`src/rtl/uart_pkg.sv`:
```
// Shared definitions for the memory-mapped UART receiver: register offsets,
// register bit positions and the deserialiser state encoding.
package uart_pkg;

  localparam logic [1:0] REG_RXDATA = 2'd0;
  localparam logic [1:0] REG_STATUS = 2'd1;
  localparam logic [1:0] REG_CTRL   = 2'd2;

  localparam int ST_NOT_EMPTY = 0;
  localparam int ST_FULL      = 1;
  localparam int ST_OVERRUN   = 2;
  localparam int ST_FRAME_ERR = 3;

  localparam int CTRL_RX_EN   = 0;
  localparam int CTRL_IRQ_EN  = 1;

  typedef enum logic [1:0] {
    RX_IDLE  = 2'd0,
    RX_START = 2'd1,
    RX_DATA  = 2'd2,
    RX_STOP  = 2'd3
  } rx_state_e;

endpackage

```
`src/rtl/uart_rx_fifo.sv`:
```
// Synchronous receive FIFO. A push into a full FIFO is accepted only when a
// pop retires the head in the same cycle.
module uart_rx_fifo #(
  parameter int DEPTH = 8,
  parameter int W     = 8
) (
  input  logic                     clk,
  input  logic                     rst_n,
  input  logic                     push,
  input  logic [W-1:0]             push_data,
  input  logic                     pop,
  output logic [W-1:0]             head,
  output logic                     full,
  output logic                     empty,
  output logic [$clog2(DEPTH):0]   count
);

  localparam int AW = $clog2(DEPTH);
  localparam logic [AW:0] FULL_CNT = (AW+1)'(DEPTH);

  logic [W-1:0]  mem [DEPTH];
  logic [AW-1:0] wr_ptr;
  logic [AW-1:0] rd_ptr;
  logic          do_push;
  logic          do_pop;

  assign empty   = (count == '0);
  assign full    = (count == FULL_CNT);
  assign do_pop  = pop & ~empty;
  assign do_push = push & (~full | do_pop);
  assign head    = mem[rd_ptr];

  // Storage carries no reset; only pointers and occupancy are control state.
  always_ff @(posedge clk) begin
    if (do_push) mem[wr_ptr] <= push_data;
  end

  always_ff @(posedge clk or negedge rst_n) begin
    if (!rst_n) begin
      wr_ptr <= '0;
      rd_ptr <= '0;
      count  <= '0;
    end else begin
      if (do_push) wr_ptr <= wr_ptr + 1'b1;
      if (do_pop)  rd_ptr <= rd_ptr + 1'b1;
      case ({do_push, do_pop})
        2'b10:   count <= count + 1'b1;
        2'b01:   count <= count - 1'b1;
        default: count <= count;
      endcase
    end
  end

endmodule

```
`src/rtl/uart_rx_mmio.sv`:
```
// Memory-mapped 8N1 UART receiver: serial deserialiser feeding an RX FIFO,
// with RXDATA/STATUS/CTRL registers on the data bus and a level interrupt.
module uart_rx_mmio
  import uart_pkg::*;
#(
  parameter int BAUD_DIV   = 434,
  parameter int FIFO_DEPTH = 8
) (
  input  logic        iCLK,
  input  logic        iRST,
  input  logic        iCE,
  input  logic        iRD,
  input  logic        iWR,
  input  logic [31:0] iADDR,
  input  logic [31:0] iDATA,
  output logic [31:0] oDATA,
  input  logic        iRXD,
  output logic        oIRQ
);

  localparam int TW = $clog2(BAUD_DIV);
  localparam int CW = $clog2(FIFO_DEPTH) + 1;
  localparam logic [TW-1:0] BIT_LAST  = TW'(BAUD_DIV - 1);
  localparam logic [TW-1:0] HALF_LAST = TW'(BAUD_DIV / 2 - 1);

  function automatic logic [3:0] sat_count(input logic [CW-1:0] c);
    if (32'(c) > 15) return 4'hF;
    return 4'(c);
  endfunction

  logic          rxd_meta_p0;
  logic          rxd_sync_p1;
  logic          rxd_prev_p2;
  logic          rx_fall;
  rx_state_e     state;
  logic [TW-1:0] bit_tmr;
  logic [2:0]    bit_idx;
  logic [7:0]    shift;
  logic          rx_push;
  logic          ferr_set;

  logic [1:0]    ctrl;
  logic          overrun;
  logic          frame_err;

  logic [7:0]    fifo_head;
  logic          fifo_full;
  logic          fifo_empty;
  logic [CW-1:0] fifo_count;

  logic [1:0]    reg_sel;
  logic          bus_rd;
  logic          bus_wr;
  logic          sts_wr;
  logic          rd_pop;
  logic          ovr_set;
  logic [31:0]   status_w;
  logic [31:0]   rdata_c;
  logic          unused_bits;

  assign reg_sel     = iADDR[3:2];
  assign bus_rd      = iCE & iRD;
  assign bus_wr      = iCE & iWR;
  assign sts_wr      = bus_wr & (reg_sel == REG_STATUS);
  assign rd_pop      = bus_rd & (reg_sel == REG_RXDATA) & ~fifo_empty;
  assign ovr_set     = rx_push & fifo_full & ~rd_pop;
  assign rx_fall     = rxd_prev_p2 & ~rxd_sync_p1;
  assign unused_bits = ^{iADDR[31:4], iADDR[1:0], iDATA[31:4]};

  assign status_w = {24'b0, sat_count(fifo_count), frame_err, overrun,
                     fifo_full, ~fifo_empty};

  // Stage boundary: two-flop synchroniser plus one history flop for edge detect.
  always_ff @(posedge iCLK or negedge iRST) begin
    if (!iRST) begin
      rxd_meta_p0 <= 1'b1;
      rxd_sync_p1 <= 1'b1;
      rxd_prev_p2 <= 1'b1;
    end else begin
      rxd_meta_p0 <= iRXD;
      rxd_sync_p1 <= rxd_meta_p0;
      rxd_prev_p2 <= rxd_sync_p1;
    end
  end

  always_ff @(posedge iCLK or negedge iRST) begin
    if (!iRST) begin
      state    <= RX_IDLE;
      bit_tmr  <= '0;
      bit_idx  <= '0;
      shift    <= '0;
      rx_push  <= 1'b0;
      ferr_set <= 1'b0;
    end else begin
      rx_push  <= 1'b0;
      ferr_set <= 1'b0;
      if (!ctrl[CTRL_RX_EN]) begin
        state   <= RX_IDLE;
        bit_tmr <= '0;
      end else begin
        case (state)
          RX_IDLE: begin
            bit_tmr <= '0;
            if (rx_fall) state <= RX_START;
          end
          RX_START: begin
            if (bit_tmr == HALF_LAST) begin
              bit_tmr <= '0;
              bit_idx <= '0;
              state   <= rxd_sync_p1 ? RX_IDLE : RX_DATA;
            end else begin
              bit_tmr <= bit_tmr + 1'b1;
            end
          end
          RX_DATA: begin
            if (bit_tmr == BIT_LAST) begin
              bit_tmr <= '0;
              shift   <= {rxd_sync_p1, shift[7:1]};
              bit_idx <= bit_idx + 3'd1;
              if (bit_idx == 3'd7) state <= RX_STOP;
            end else begin
              bit_tmr <= bit_tmr + 1'b1;
            end
          end
          RX_STOP: begin
            if (bit_tmr == BIT_LAST) begin
              bit_tmr  <= '0;
              state    <= RX_IDLE;
              rx_push  <= rxd_sync_p1;
              ferr_set <= ~rxd_sync_p1;
            end else begin
              bit_tmr <= bit_tmr + 1'b1;
            end
          end
          default: state <= RX_IDLE;
        endcase
      end
    end
  end

  uart_rx_fifo #(
    .DEPTH (FIFO_DEPTH),
    .W     (8)
  ) u_fifo (
    .clk       (iCLK),
    .rst_n     (iRST),
    .push      (rx_push),
    .push_data (shift),
    .pop       (rd_pop),
    .head      (fifo_head),
    .full      (fifo_full),
    .empty     (fifo_empty),
    .count     (fifo_count)
  );

  // Read data is taken from pre-write state so a combined read/write
  // returns the old register contents.
  always_comb begin
    rdata_c = '0;
    case (reg_sel)
      REG_RXDATA: if (!fifo_empty) rdata_c = {24'b0, fifo_head};
      REG_STATUS: rdata_c = status_w;
      REG_CTRL:   rdata_c = {30'b0, ctrl};
      default:    rdata_c = '0;
    endcase
  end

  always_ff @(posedge iCLK or negedge iRST) begin
    if (!iRST) begin
      oDATA     <= '0;
      ctrl      <= 2'b01;
      overrun   <= 1'b0;
      frame_err <= 1'b0;
      oIRQ      <= 1'b0;
    end else begin
      if (bus_rd) oDATA <= rdata_c;
      if (bus_wr && reg_sel == REG_CTRL) ctrl <= iDATA[1:0];
      overrun   <= ovr_set  | (overrun   & ~(sts_wr & iDATA[ST_OVERRUN]));
      frame_err <= ferr_set | (frame_err & ~(sts_wr & iDATA[ST_FRAME_ERR]));
      oIRQ      <= ctrl[CTRL_IRQ_EN] & (~fifo_empty | overrun | frame_err);
    end
  end

endmodule

```
`config.mk`:
```
export PLATFORM = ihp-sg13g2
export DESIGN_NAME = uart_rx_mmio
export DESIGN_NICKNAME = d
export VERILOG_FILES = /design/src/rtl/uart_pkg.sv /design/src/rtl/uart_rx_fifo.sv /design/src/rtl/uart_rx_mmio.sv
export SDC_FILE = /design/constraint.sdc
export NUM_CORES = 1
export LEC_CHECK = 0
export BUFFER_PORTS_ARGS = -buffer_cell sg13g2_buf_2
export CAP_MARGIN = 20
export CORE_MARGIN = 20
export CORE_UTILIZATION = 40
export DETAILED_ROUTE_END_ITERATION = 8
export SKIP_CTS_REPAIR_TIMING = 1
export SKIP_LAST_GASP = 1
export SLEW_MARGIN = 10
export SYNTH_ARGS = -nofsm -noshare
export SYNTH_HDL_FRONTEND = slang
export SYNTH_SLANG_ARGS = --single-unit
```
`constraint.sdc`:
```
create_clock -name iCLK -period 1.12 [get_ports iCLK]
set_clock_uncertainty 0.1 [all_clocks]
set_input_delay 0.056 -clock iCLK [delete_from_list [all_inputs] [get_ports iCLK]]
set_output_delay 0.056 -clock iCLK [all_outputs]
set_load 0.005 [all_outputs]
```
==> metrics.cfg, run 1 <==
[hold_path]
hp-class=primary input to flop
hold_path_depth=4
holdCritStartpoint=iADDR[3]
worstHoldEndpoint=oDATA[0]$_DFFE_PN0P_

[place]
gp_congestion=0.510
dp_hpwl_um=12400
post-place-ws_ps=-85.1
io_buffers=20

[clock_network]
cts.root.buffer_cell=buf_8
clockBufferDepth=3
cts_buffers=49
cts.clk_slew.worst_paths_ps=20
clk_latency_ps=360
h-tree-depth=5
cts_sinks=114
tritoncts=done

[layout]
n_antenna_cell=0
regArea_um2=5600
fin_util_pct=53.1
fin_nets=723
filler_cell_count=1278
layout_common_cells=dfrbpq_1 (106), mux2_1 (75), tiehi (64), buf_1 (63), buf_8 (46)
drive_above_1_share_pct=19.8
multi_input_area_um2=3780
layout_commonest_cell=dfrbpq_1
area_growth_syn_to_layout_pct=30.0

[setup_path]
end_kind=flop
cpPeakStageDelay_ps=190
worst-path-buf-inv=2
crit_slowest_cell=dfrbpq_2
path_cells=buf_8 -> nor3_2 -> nand2_2 -> o21ai_1 -> nor2_2 -> buf_8 -> mux2_1
required_ps=1250
rrSetupSlack_ps=-100
start_kind=flop
worstSetupPathType=flop to flop
crit_fanout=8
rr_endpoint=u_fifo.mem[7][7]$_DFFE_PP_
critPathTopFamily=simple AND/OR/NAND/NOR gates
crit-reg2reg-launch=u_fifo.count[1]$_DFFE_PN0P_
ff2ff_path_depth=7
path_common_cell=buf_8
cp.arrival_ps=1350

[timing]
postLayoutSetupSlackWorst_ps=-99.3
rsz0062_at_grt=yes
hold_ws_ps=30.6
fmax_mhz=820
maxSlewHeadroom_pct=90.8
drv_fanout=1
fin_crit_ps=1220
fin_setup_tns_ps=-4150
setup-violations-final=68
tightestPinTransition_ps=232
min_period_over_period_pct=109
slew_viol_final=0
hold_viol_final=0

[status]
status=finished, violations left
failed_checks=max-fanout violations, negative setup slack

[global_route]
grt_pass1_vias=3940
antenna_found_initial=0
grt_max_degree=17
grt_pass1_wl_um=26200
grt_overflow=0
grt_use_total_pct=5.88

[run]
maxCapViolCount=0

[detailed_routing]
firstDrtPassIters=4
remaining_drc_errors=0
wl_per_cell_um=26.8
dr_wl_metal4_um=673
vias=3774
ant_nets=0
viasPerCell=5.68
drtIter0Drc=138
wl_metal2_um=9650
wirelength_um=17800
dr_wl_metal3_um=7480

[synth]
synth.cell_area_um2=9970
syn_inst=451
syn_area_per_cell_um2=22.1
synth.mux.area_fraction_pct=19.8
synth.ff_latch_count=114
synth_comb_area_leader=multiplexers
seq_area_frac_synth_pct=56.0
synthDominantCellAreaShare_pct=56.0
synth_compound_area_share_pct=4.58
synth_simple_gate_area_share_pct=10.6
ys_warn_count=1
synth_xor_area_share_pct=2.18
synth.distinct_cells=38
netlist_top_cells_area=dfrbpq_1 (56%), mux2_1 (14%), mux4_1 (6.1%), nand2_1 (2.7%), buf_1 (2.6%)
yosysTopAreaCell=dfrbpq_1

[die]
taps=0
ios=103
fp-row-count=41
die-area_um2=39200
core-area_um2=24400
dieWidth_um=198
start_util_pct=40.9
die_h_um=198

[power]
ir_drop_mv=12.3
total_leakage_power_nw=816
powerDensity_nw_per_um2=1020

through the flow:
step,std cells,total power (W),instance area (µm²)
after CTS,641,0.0132,12600
after detailed placement,578,0.00725,11000
after floorplan,537,0.00697,10600
after global routing,665,0.0136,13000
after global placement,578,0.00724,11000
final,665,0.0132,13000
worst max-delay path by stage:
stage | startpoint | to | slack (ps) | depth (start not counted)
final | u_fifo.count[1]$_DFFE_PN0P_ | u_fifo.mem[7][7]$_DFFE_PP_ | -100 | 7
after global routing | u_fifo.count[1]$_DFFE_PN0P_ | u_fifo.mem[7][7]$_DFFE_PP_ | -170 | 7
after CTS | u_fifo.count[1]$_DFFE_PN0P_ | u_fifo.mem[7][7]$_DFFE_PP_ | -110 | 7
after detailed placement | u_fifo.count[1]$_DFFE_PN0P_ | u_fifo.mem[3][4]$_DFFE_PP_ | -90 | 7
after global placement | u_fifo.count[0]$_DFFE_PN0P_ | oDATA[6]$_DFFE_PN0P_ | -100 | 6
after floorplan | u_fifo.count[2]$_DFFE_PN0P_ | u_fifo.mem[5][7]$_DFFE_PP_ | -4 | 7
power by group:
part | internal, W | total [W] | switching, W
registers | 0.00574 | 0.00581 | 0.0000787
clock network | 0.00426 | 0.00589 | 0.00163
logic | 0.000938 | 0.00150 | 0.000559
worst min-delay path: cells and delay by family:
family | cells | cell delay, ps
buf+inv | 2 | 210
compound gates | 2 | 180
routing by layer:
metal	part of all wire (%)	track usage (%)	vias up
Metal3	42	9.15	74
Metal5	0	0	-
Metal2	54	15.0	1698
Metal4	3.8	0	0
Metal1	-	-	2002
registers in the layout (all words and copies together), names as in the netlist:
| signal | count |
|---|---|
| u_fifo.mem | 64 |
| bit_tmr | 9 |
| oDATA | 8 |
| shift | 8 |
| u_fifo.count | 4 |
| bit_idx | 3 |
| u_fifo.rd_ptr | 3 |
| u_fifo.wr_ptr | 3 |
| ctrl | 2 |
| state | 2 |
| ferr_set | 1 |
| frame_err | 1 |
| oIRQ | 1 |
| overrun | 1 |
| rx_push | 1 |
| rxd_meta_p0 | 1 |
| rxd_prev_p2 | 1 |
| rxd_sync_p1 | 1 |
cells by family (layout without fill, tap and decap cells):
family,after synthesis,in the layout
and+or+nand+nor,117,117
AOI/OAI and AO/OA,45,45
muxes,91,91
other,2,88
DFF,114,114
buffers and inverters,67,195
xor gates and xnor gates,15,15
synth_stat cells, drive strengths merged:
master / instances
nor2: 23
o21ai: 18
tiehi: 1
tielo: 1
or3: 2
or2: 3
nand3: 10
mux4: 16
and2: 5
or4: 1
a21oi: 9
a22oi: 15
nor4: 3
nand2b: 6
mux2: 75
nor2b: 3
a21o: 3
and4: 2
xnor2: 8
inv: 8
nand4: 4
buf: 59
nand3b: 5
xor2: 7
dfrbpq: 114
and3: 1
nor3: 10
nand2: 39
cell type report:
class | count | share of cell area (%)
inverters | 8 | 0.336
repair buffers | 124 | 10.2
multi-input cells | 268 | 29.1
clock buffers | 49 | 11.6
tie cells | 88 | 4.93
flip-flops and latches | 114 | 43.2
clock inverters | 14 | 0.588
(Power assumes the default switching activity.)
==> run 2: changes to the inputs <==
==> constraint.sdc (replaced) <==
create_clock -name iCLK -period 1.1 [get_ports iCLK]
set_clock_uncertainty 0.1 [all_clocks]
set_input_delay 0.055 -clock iCLK [delete_from_list [all_inputs] [get_ports iCLK]]
set_output_delay 0.055 -clock iCLK [all_outputs]
set_load 0.005 [all_outputs]
==> run 2 against run 1 <==
  * The flow finishes with violations (negative hold slack, max-fanout violations, negative setup slack)
  * Die area unchanged
  * Routed wire length is 2.0% higher
  * Combinational power hardly changed
  * Power is 2.0% higher
  * Setup slack gained 26 ps
  * Fmax grew 3.9%
  * Global-route usage is 0.18 points higher
  * First-iteration DRC count rose by 26%
  * Critical path type unchanged
  * Largest power group unchanged
  * Highest routed layer unchanged
==> metrics.cfg, run 2 (synthesized netlist as in run 1, its figures left out) <==
[power]
switching_share_pct=17.6
ir_drop_mv=8.70
p_sw_w=0.00236
powerDensity_nw_per_um2=1030
finalPower_w=0.0135
internal-power_w=0.0111
total_leakage_power_nw=813
pwr-share-seq_pct=44.2
p_comb_share_pct=10.9
clockPowerShare_pct=44.9

[hold_path]
hp-class=primary input to flop
holdCritStartpoint=iRD

[setup_path]
required_ps=1240
crit_fanout=8
end_kind=flop
cp.arrival_ps=1310
worstSetupPathType=flop to flop
crit-reg2reg-launch=u_fifo.count[2]$_DFFE_PN0P_
crit_start=u_fifo.count[2]$_DFFE_PN0P_
start_kind=flop

[run]
maxCapViolCount=0

[global_route]
grt_pass1_wl_um=26900
grt_use_total_pct=6.06
grt_max_degree=17
grt_pass1_vias=3927
antenna_found_initial=0
grt_overflow=0

[clock_network]
cts_buffers=49
clockBufferDepth=3
clk_latency_ps=360
cts_sinks=114
h-tree-depth=5
tritoncts=done
cts.root.buffer_cell=buf_8
cts.clk_slew.worst_paths_ps=20

[detailed_routing]
firstDrtPassIters=4
wirelength_um=18200
viasPerCell=5.81
ant_nets=0
wl_per_cell_um=27.1
vias=3896
drtIter0Drc=174
remaining_drc_errors=0

[timing]
drv_fanout=1
postLayoutSetupSlackWorst_ps=-73.2
hold_ws_ps=-7.87
setup-violations-final=73
maxSlewHeadroom_pct=90.2
rsz0062_at_grt=yes
fin_crit_ps=1170
slew_viol_final=0
min_period_over_period_pct=107
fmax_mhz=852
hold_viol_final=2
tightestPinTransition_ps=246

[place]
io_buffers=20
place_inst=580
post-place-ws_ps=-150
gp_congestion=0.525
dp_hpwl_um=12400

[layout]
reg.largest.list=u_fifo.mem: 64 flops, bit_tmr: 9 flops
n_antenna_cell=0
layout_commonest_cell=dfrbpq_1
filler_cell_count=1277
largest_reg_flops=64
largest-register=u_fifo.mem
fin_nets=729
layout_common_cells=dfrbpq_1 (106), mux2_1 (75), buf_1 (74), tiehi (64), buf_8 (49)
final_cells=671
area_growth_syn_to_layout_pct=30.9
drive_above_1_share_pct=18.9

[die]
dieWidth_um=198
taps=0
start_util_pct=40.9
die_h_um=198
fp-row-count=41
ios=103
die-area_um2=39200
core-area_um2=24400

[status]
status=finished, violations left
failed_checks=negative hold slack, max-fanout violations, negative setup slack

[run 2: cell types whose count changed in the layout (fill, tap and decap cells not counted), sizes merged]
cell / delta
buf: +7
dlygate4sd3: -1
[run 2: power by group through the flow]
stage | Clock (W) | Sequential [W] | Combinational (W)
final | 0.00605 | 0.00596 | 0.00147
after global routing | 0.00631 | 0.00597 | 0.00154
after CTS | 0.00610 | 0.00595 | 0.00141
after detailed placement | 0 | 0.00599 | 0.00140
after global placement | 0 | 0.00599 | 0.00139
after floorplan | 0 | 0.00593 | 0.00118
[run 2: layout make-up]
type | count | area, µm² | share of cell area [%]
flip-flops and latches | 114 | 5600 | 42.9
multi-input cells | 268 | 3780 | 28.9
repair buffers | 130 | 1420 | 10.9
clock buffers | 49 | 1500 | 11.5
tie cells | 88 | 639 | 4.89
inverters | 8 | 43.5 | 0.334
clock inverters | 14 | 76.2 | 0.584
[run 2: worst max-delay path: stages, from the launching register on]
cell and delay (ps):
dfrbpq_2 190, nor3_2 130, nand2_2 80, o21ai_1 190, nor2_1 90, buf_8 110, mux2_1 140
[run 2: worst paths after layout]
path / endpoint / slack [ps] / cells past startpoint
worst max-delay path: u_fifo.mem[6][2]$_DFFE_PP_ / -70 / 6
worst min-delay path: oDATA[3]$_DFFE_PN0P_ / -8 / 5
worst max register to register: u_fifo.mem[6][2]$_DFFE_PP_ / -70 / 6
worst min register to register: rxd_sync_p1$_DFF_PN1_ / 90 / 0
max in group asynchronous: shift[4]$_DFFE_PN0P_ / 370 / 3
min in group asynchronous: u_fifo.count[0]$_DFFE_PN0P_ / 200 / 2
[run 2: metrics by stage]
step,cell area (µm²),util [%],hold WS (ps),TNS [ps]
CTS,12600,51.7,-315,-5250
global placement,11000,45.2,68.8,-1860
detailed placement,11000,45.2,71.0,-3300
floorplan,10600,-,5.84,-372
global route,13100,53.5,12.0,-8360
finish,13100,53.5,-7.87,-2660
[run 2: per-layer routing]
layer / vias to the layer above / wire [µm] / global-route usage [%]
Metal5: - / 0 / 0
Metal1: 2004 / - / -
Metal4: 0 / 473 / 0
Metal3: 75 / 7890 / 9.56
Metal2: 1817 / 9800 / 15.3
==> run 3: changes to the inputs <==
--- a/config.mk
+++ b/config.mk
@@ -5,6 +5,7 @@
 export SDC_FILE = /design/constraint.sdc
 export NUM_CORES = 1
 export LEC_CHECK = 0
+export ABC_AREA = 1
 export BUFFER_PORTS_ARGS = -buffer_cell sg13g2_buf_2
 export CAP_MARGIN = 20
 export CORE_MARGIN = 20
==> run 3 against run 2 <==
  * The run still ends with negative hold slack, max-fanout violations, negative setup slack unresolved
  * Global-route usage rose by 0.62 points
  * Area after synthesis fell by 0.69%
  * Cell count increased by 36%
==> metrics.cfg, run 3 <==
[global_route]
grt_max_degree=17
grt_overflow=0
grt_pass1_wl_um=30400
antenna_found_initial=0
grt_use_total_pct=6.68
grt_pass1_vias=4888

[setup_path]
required_ps=1240
end_kind=flop
rr_endpoint=u_fifo.mem[4][3]$_DFFE_PP_
crit_end=u_fifo.mem[4][3]$_DFFE_PP_
cp.arrival_ps=1490
worstSetupPathType=flop to flop
crit-reg2reg-launch=u_fifo.count[0]$_DFFE_PN0P_
start_kind=flop
crit_fanout=7
rrSetupSlack_ps=-240
ff2ff_path_depth=13
crit_start=u_fifo.count[0]$_DFFE_PN0P_

[timing]
hold_viol_final=1
postLayoutSetupSlackWorst_ps=-245
fmax_mhz=744
tightestPinTransition_ps=236
maxSlewHeadroom_pct=90.6
hold_ws_ps=-12.0
min_period_over_period_pct=122
drv_fanout=1
setup-violations-final=95
slew_viol_final=0
fin_setup_tns_ps=-12090
rsz0062_at_grt=yes
fin_crit_ps=1340

[layout]
reg.largest.list=u_fifo.mem: 64 flops, bit_tmr: 9 flops
drive_above_1_share_pct=23.3
fin_nets=968
fin_util_pct=59.0
largest_reg_flops=64
largest-register=u_fifo.mem
layout_common_cells=dfrbpq_1 (102), buf_1 (91), nand2_1 (90), o21ai_1 (84), tiehi (64)
layout_commonest_cell=dfrbpq_1
filler_cell_count=1216
n_antenna_cell=0
area_growth_syn_to_layout_pct=41.4

[power]
total_leakage_power_nw=718
ir_drop_mv=24.5
powerDensity_nw_per_um2=1050
finalPower_w=0.0147

[detailed_routing]
wirelength_um=20500
remaining_drc_errors=0
viasPerCell=5.58
drtIter0Drc=256
ant_nets=0
firstDrtPassIters=4
vias=5079
wl_per_cell_um=22.5

[synth]
synth.ff_latch_count=114
synth.cell_area_um2=9900
syn_area_per_cell_um2=15.8
synth.distinct_cells=27
yosysTopAreaCell=dfrbpq_1
ys.flop_type=dfrbpq_1
yosys.cell_count.top_type=dfrbpq_1
syn_inst=625
ys_warn_count=1
synth_common_cells=dfrbpq_1 (114), nand2_1 (109), o21ai_1 (84), nand3_1 (55), inv_1 (53)
synthDominantCellAreaShare_pct=56.4
netlist_top_cells_area=dfrbpq_1 (56%), nand2_1 (8.0%), o21ai_1 (7.7%), nand3_1 (5.0%), nand2b_1 (3.4%)
seq_area_frac_synth_pct=56.4

[die]
die-area_um2=38900
core-area_um2=23700
ios=103
start_util_pct=41.7
dieWidth_um=197
die_h_um=197
fp-row-count=40
taps=0

[hold_path]
hp-class=primary input to flop

[run]
maxCapViolCount=0

[clock_network]
clockBufferDepth=3
cts_buffers=49
tritoncts=done
clk_latency_ps=380
h-tree-depth=5
cts.root.buffer_cell=buf_8
cts_sinks=114
cts.clk_slew.worst_paths_ps=30

[place]
gp_congestion=0.524
io_buffers=20
dp_hpwl_um=14300

[status]
status=finished, violations left
failed_checks=negative hold slack, max-fanout violations, negative setup slack

-- run 3: metal layers --
| metal | global-route usage, % | up-vias | wire length, µm |
|---|---|---|---|
| Metal1 | - | 2608 | - |
| Metal2 | 17.6 | 2364 | 11800 |
| Metal4 | 0.126 | 2 | 479 |
| Metal5 | 0 | - | 33 |
| Metal3 | 9.87 | 105 | 8150 |
-- run 3: worst max-delay path, stage by stage (launching register included) --
cell and delay (ps):
dfrbpq_2 190, nor2_2 30, nand2_2 40, nand2_2 60, inv_4 30, nand2_2 50, nand2_2 40, nand2_2 70
buf_4 90, inv_4 30, nand4_1 140, buf_2 160, buf_2 90, o21ai_1 80
-- run 3: how the worst min path moves through the flow --
stage,from,endpoint,depth (start not counted)
floorplan,iRXD,rxd_meta_p0$_DFF_PN1_,1
global placement,iRXD,rxd_meta_p0$_DFF_PN1_,2
detailed placement,iRXD,rxd_meta_p0$_DFF_PN1_,2
CTS,iRXD,rxd_meta_p0$_DFF_PN1_,2
global route,iADDR[3],u_fifo.rd_ptr[0]$_DFFE_PN0P_,7
finish,iADDR[3],u_fifo.rd_ptr[0]$_DFFE_PN0P_,7
-- run 3: where the power goes --
part	total (W)	switching, W	internal [W]
registers	0.00615	0.000157	0.00600
clock network	0.00607	0.00173	0.00434
logic	0.00252	0.00136	0.00116
total	0.0147	0.00324	0.0115
-- run 3: through the flow --
stage / hold WS (ps) / cells / cell area, µm² / setup slack [ps]
2_1_floorplan: 5.84 / 711 / 10600 / -175
3_3_place_gp: 65.0 / 803 / 11400 / -133
3_5_place_dp: 72.9 / 803 / 11400 / -202
4_1_cts: -317 / 866 / 13000 / -239
5_1_grt: -29.7 / 910 / 14000 / -322
6_report: -12.0 / 910 / 14000 / -245
-- run 3: layout make-up --
class / count / area (µm²) / share of cell area, %
tie: 88 / 639 / 4.56
multi-input combinational: 403 / 3760 / 26.9
clock inverter: 14 / 76.2 / 0.544
sequential: 114 / 5610 / 40.0
timing repair buffer: 186 / 2060 / 14.7
inverter: 56 / 356 / 2.54
clock buffer: 49 / 1500 / 10.7
-- run 3: kinds of logic after synthesis --
kind of cell           after synthesis  synth area share, %
AND/OR/NAND/NOR                    267                 22.5
AO/OA/AOI/OAI                      125                 11.9
XOR/XNOR                            10                 1.47
flip-flops                         114                 56.4
multiplexers                         1                0.183
other                                2                0.147
buffers and inverters              106                 7.40
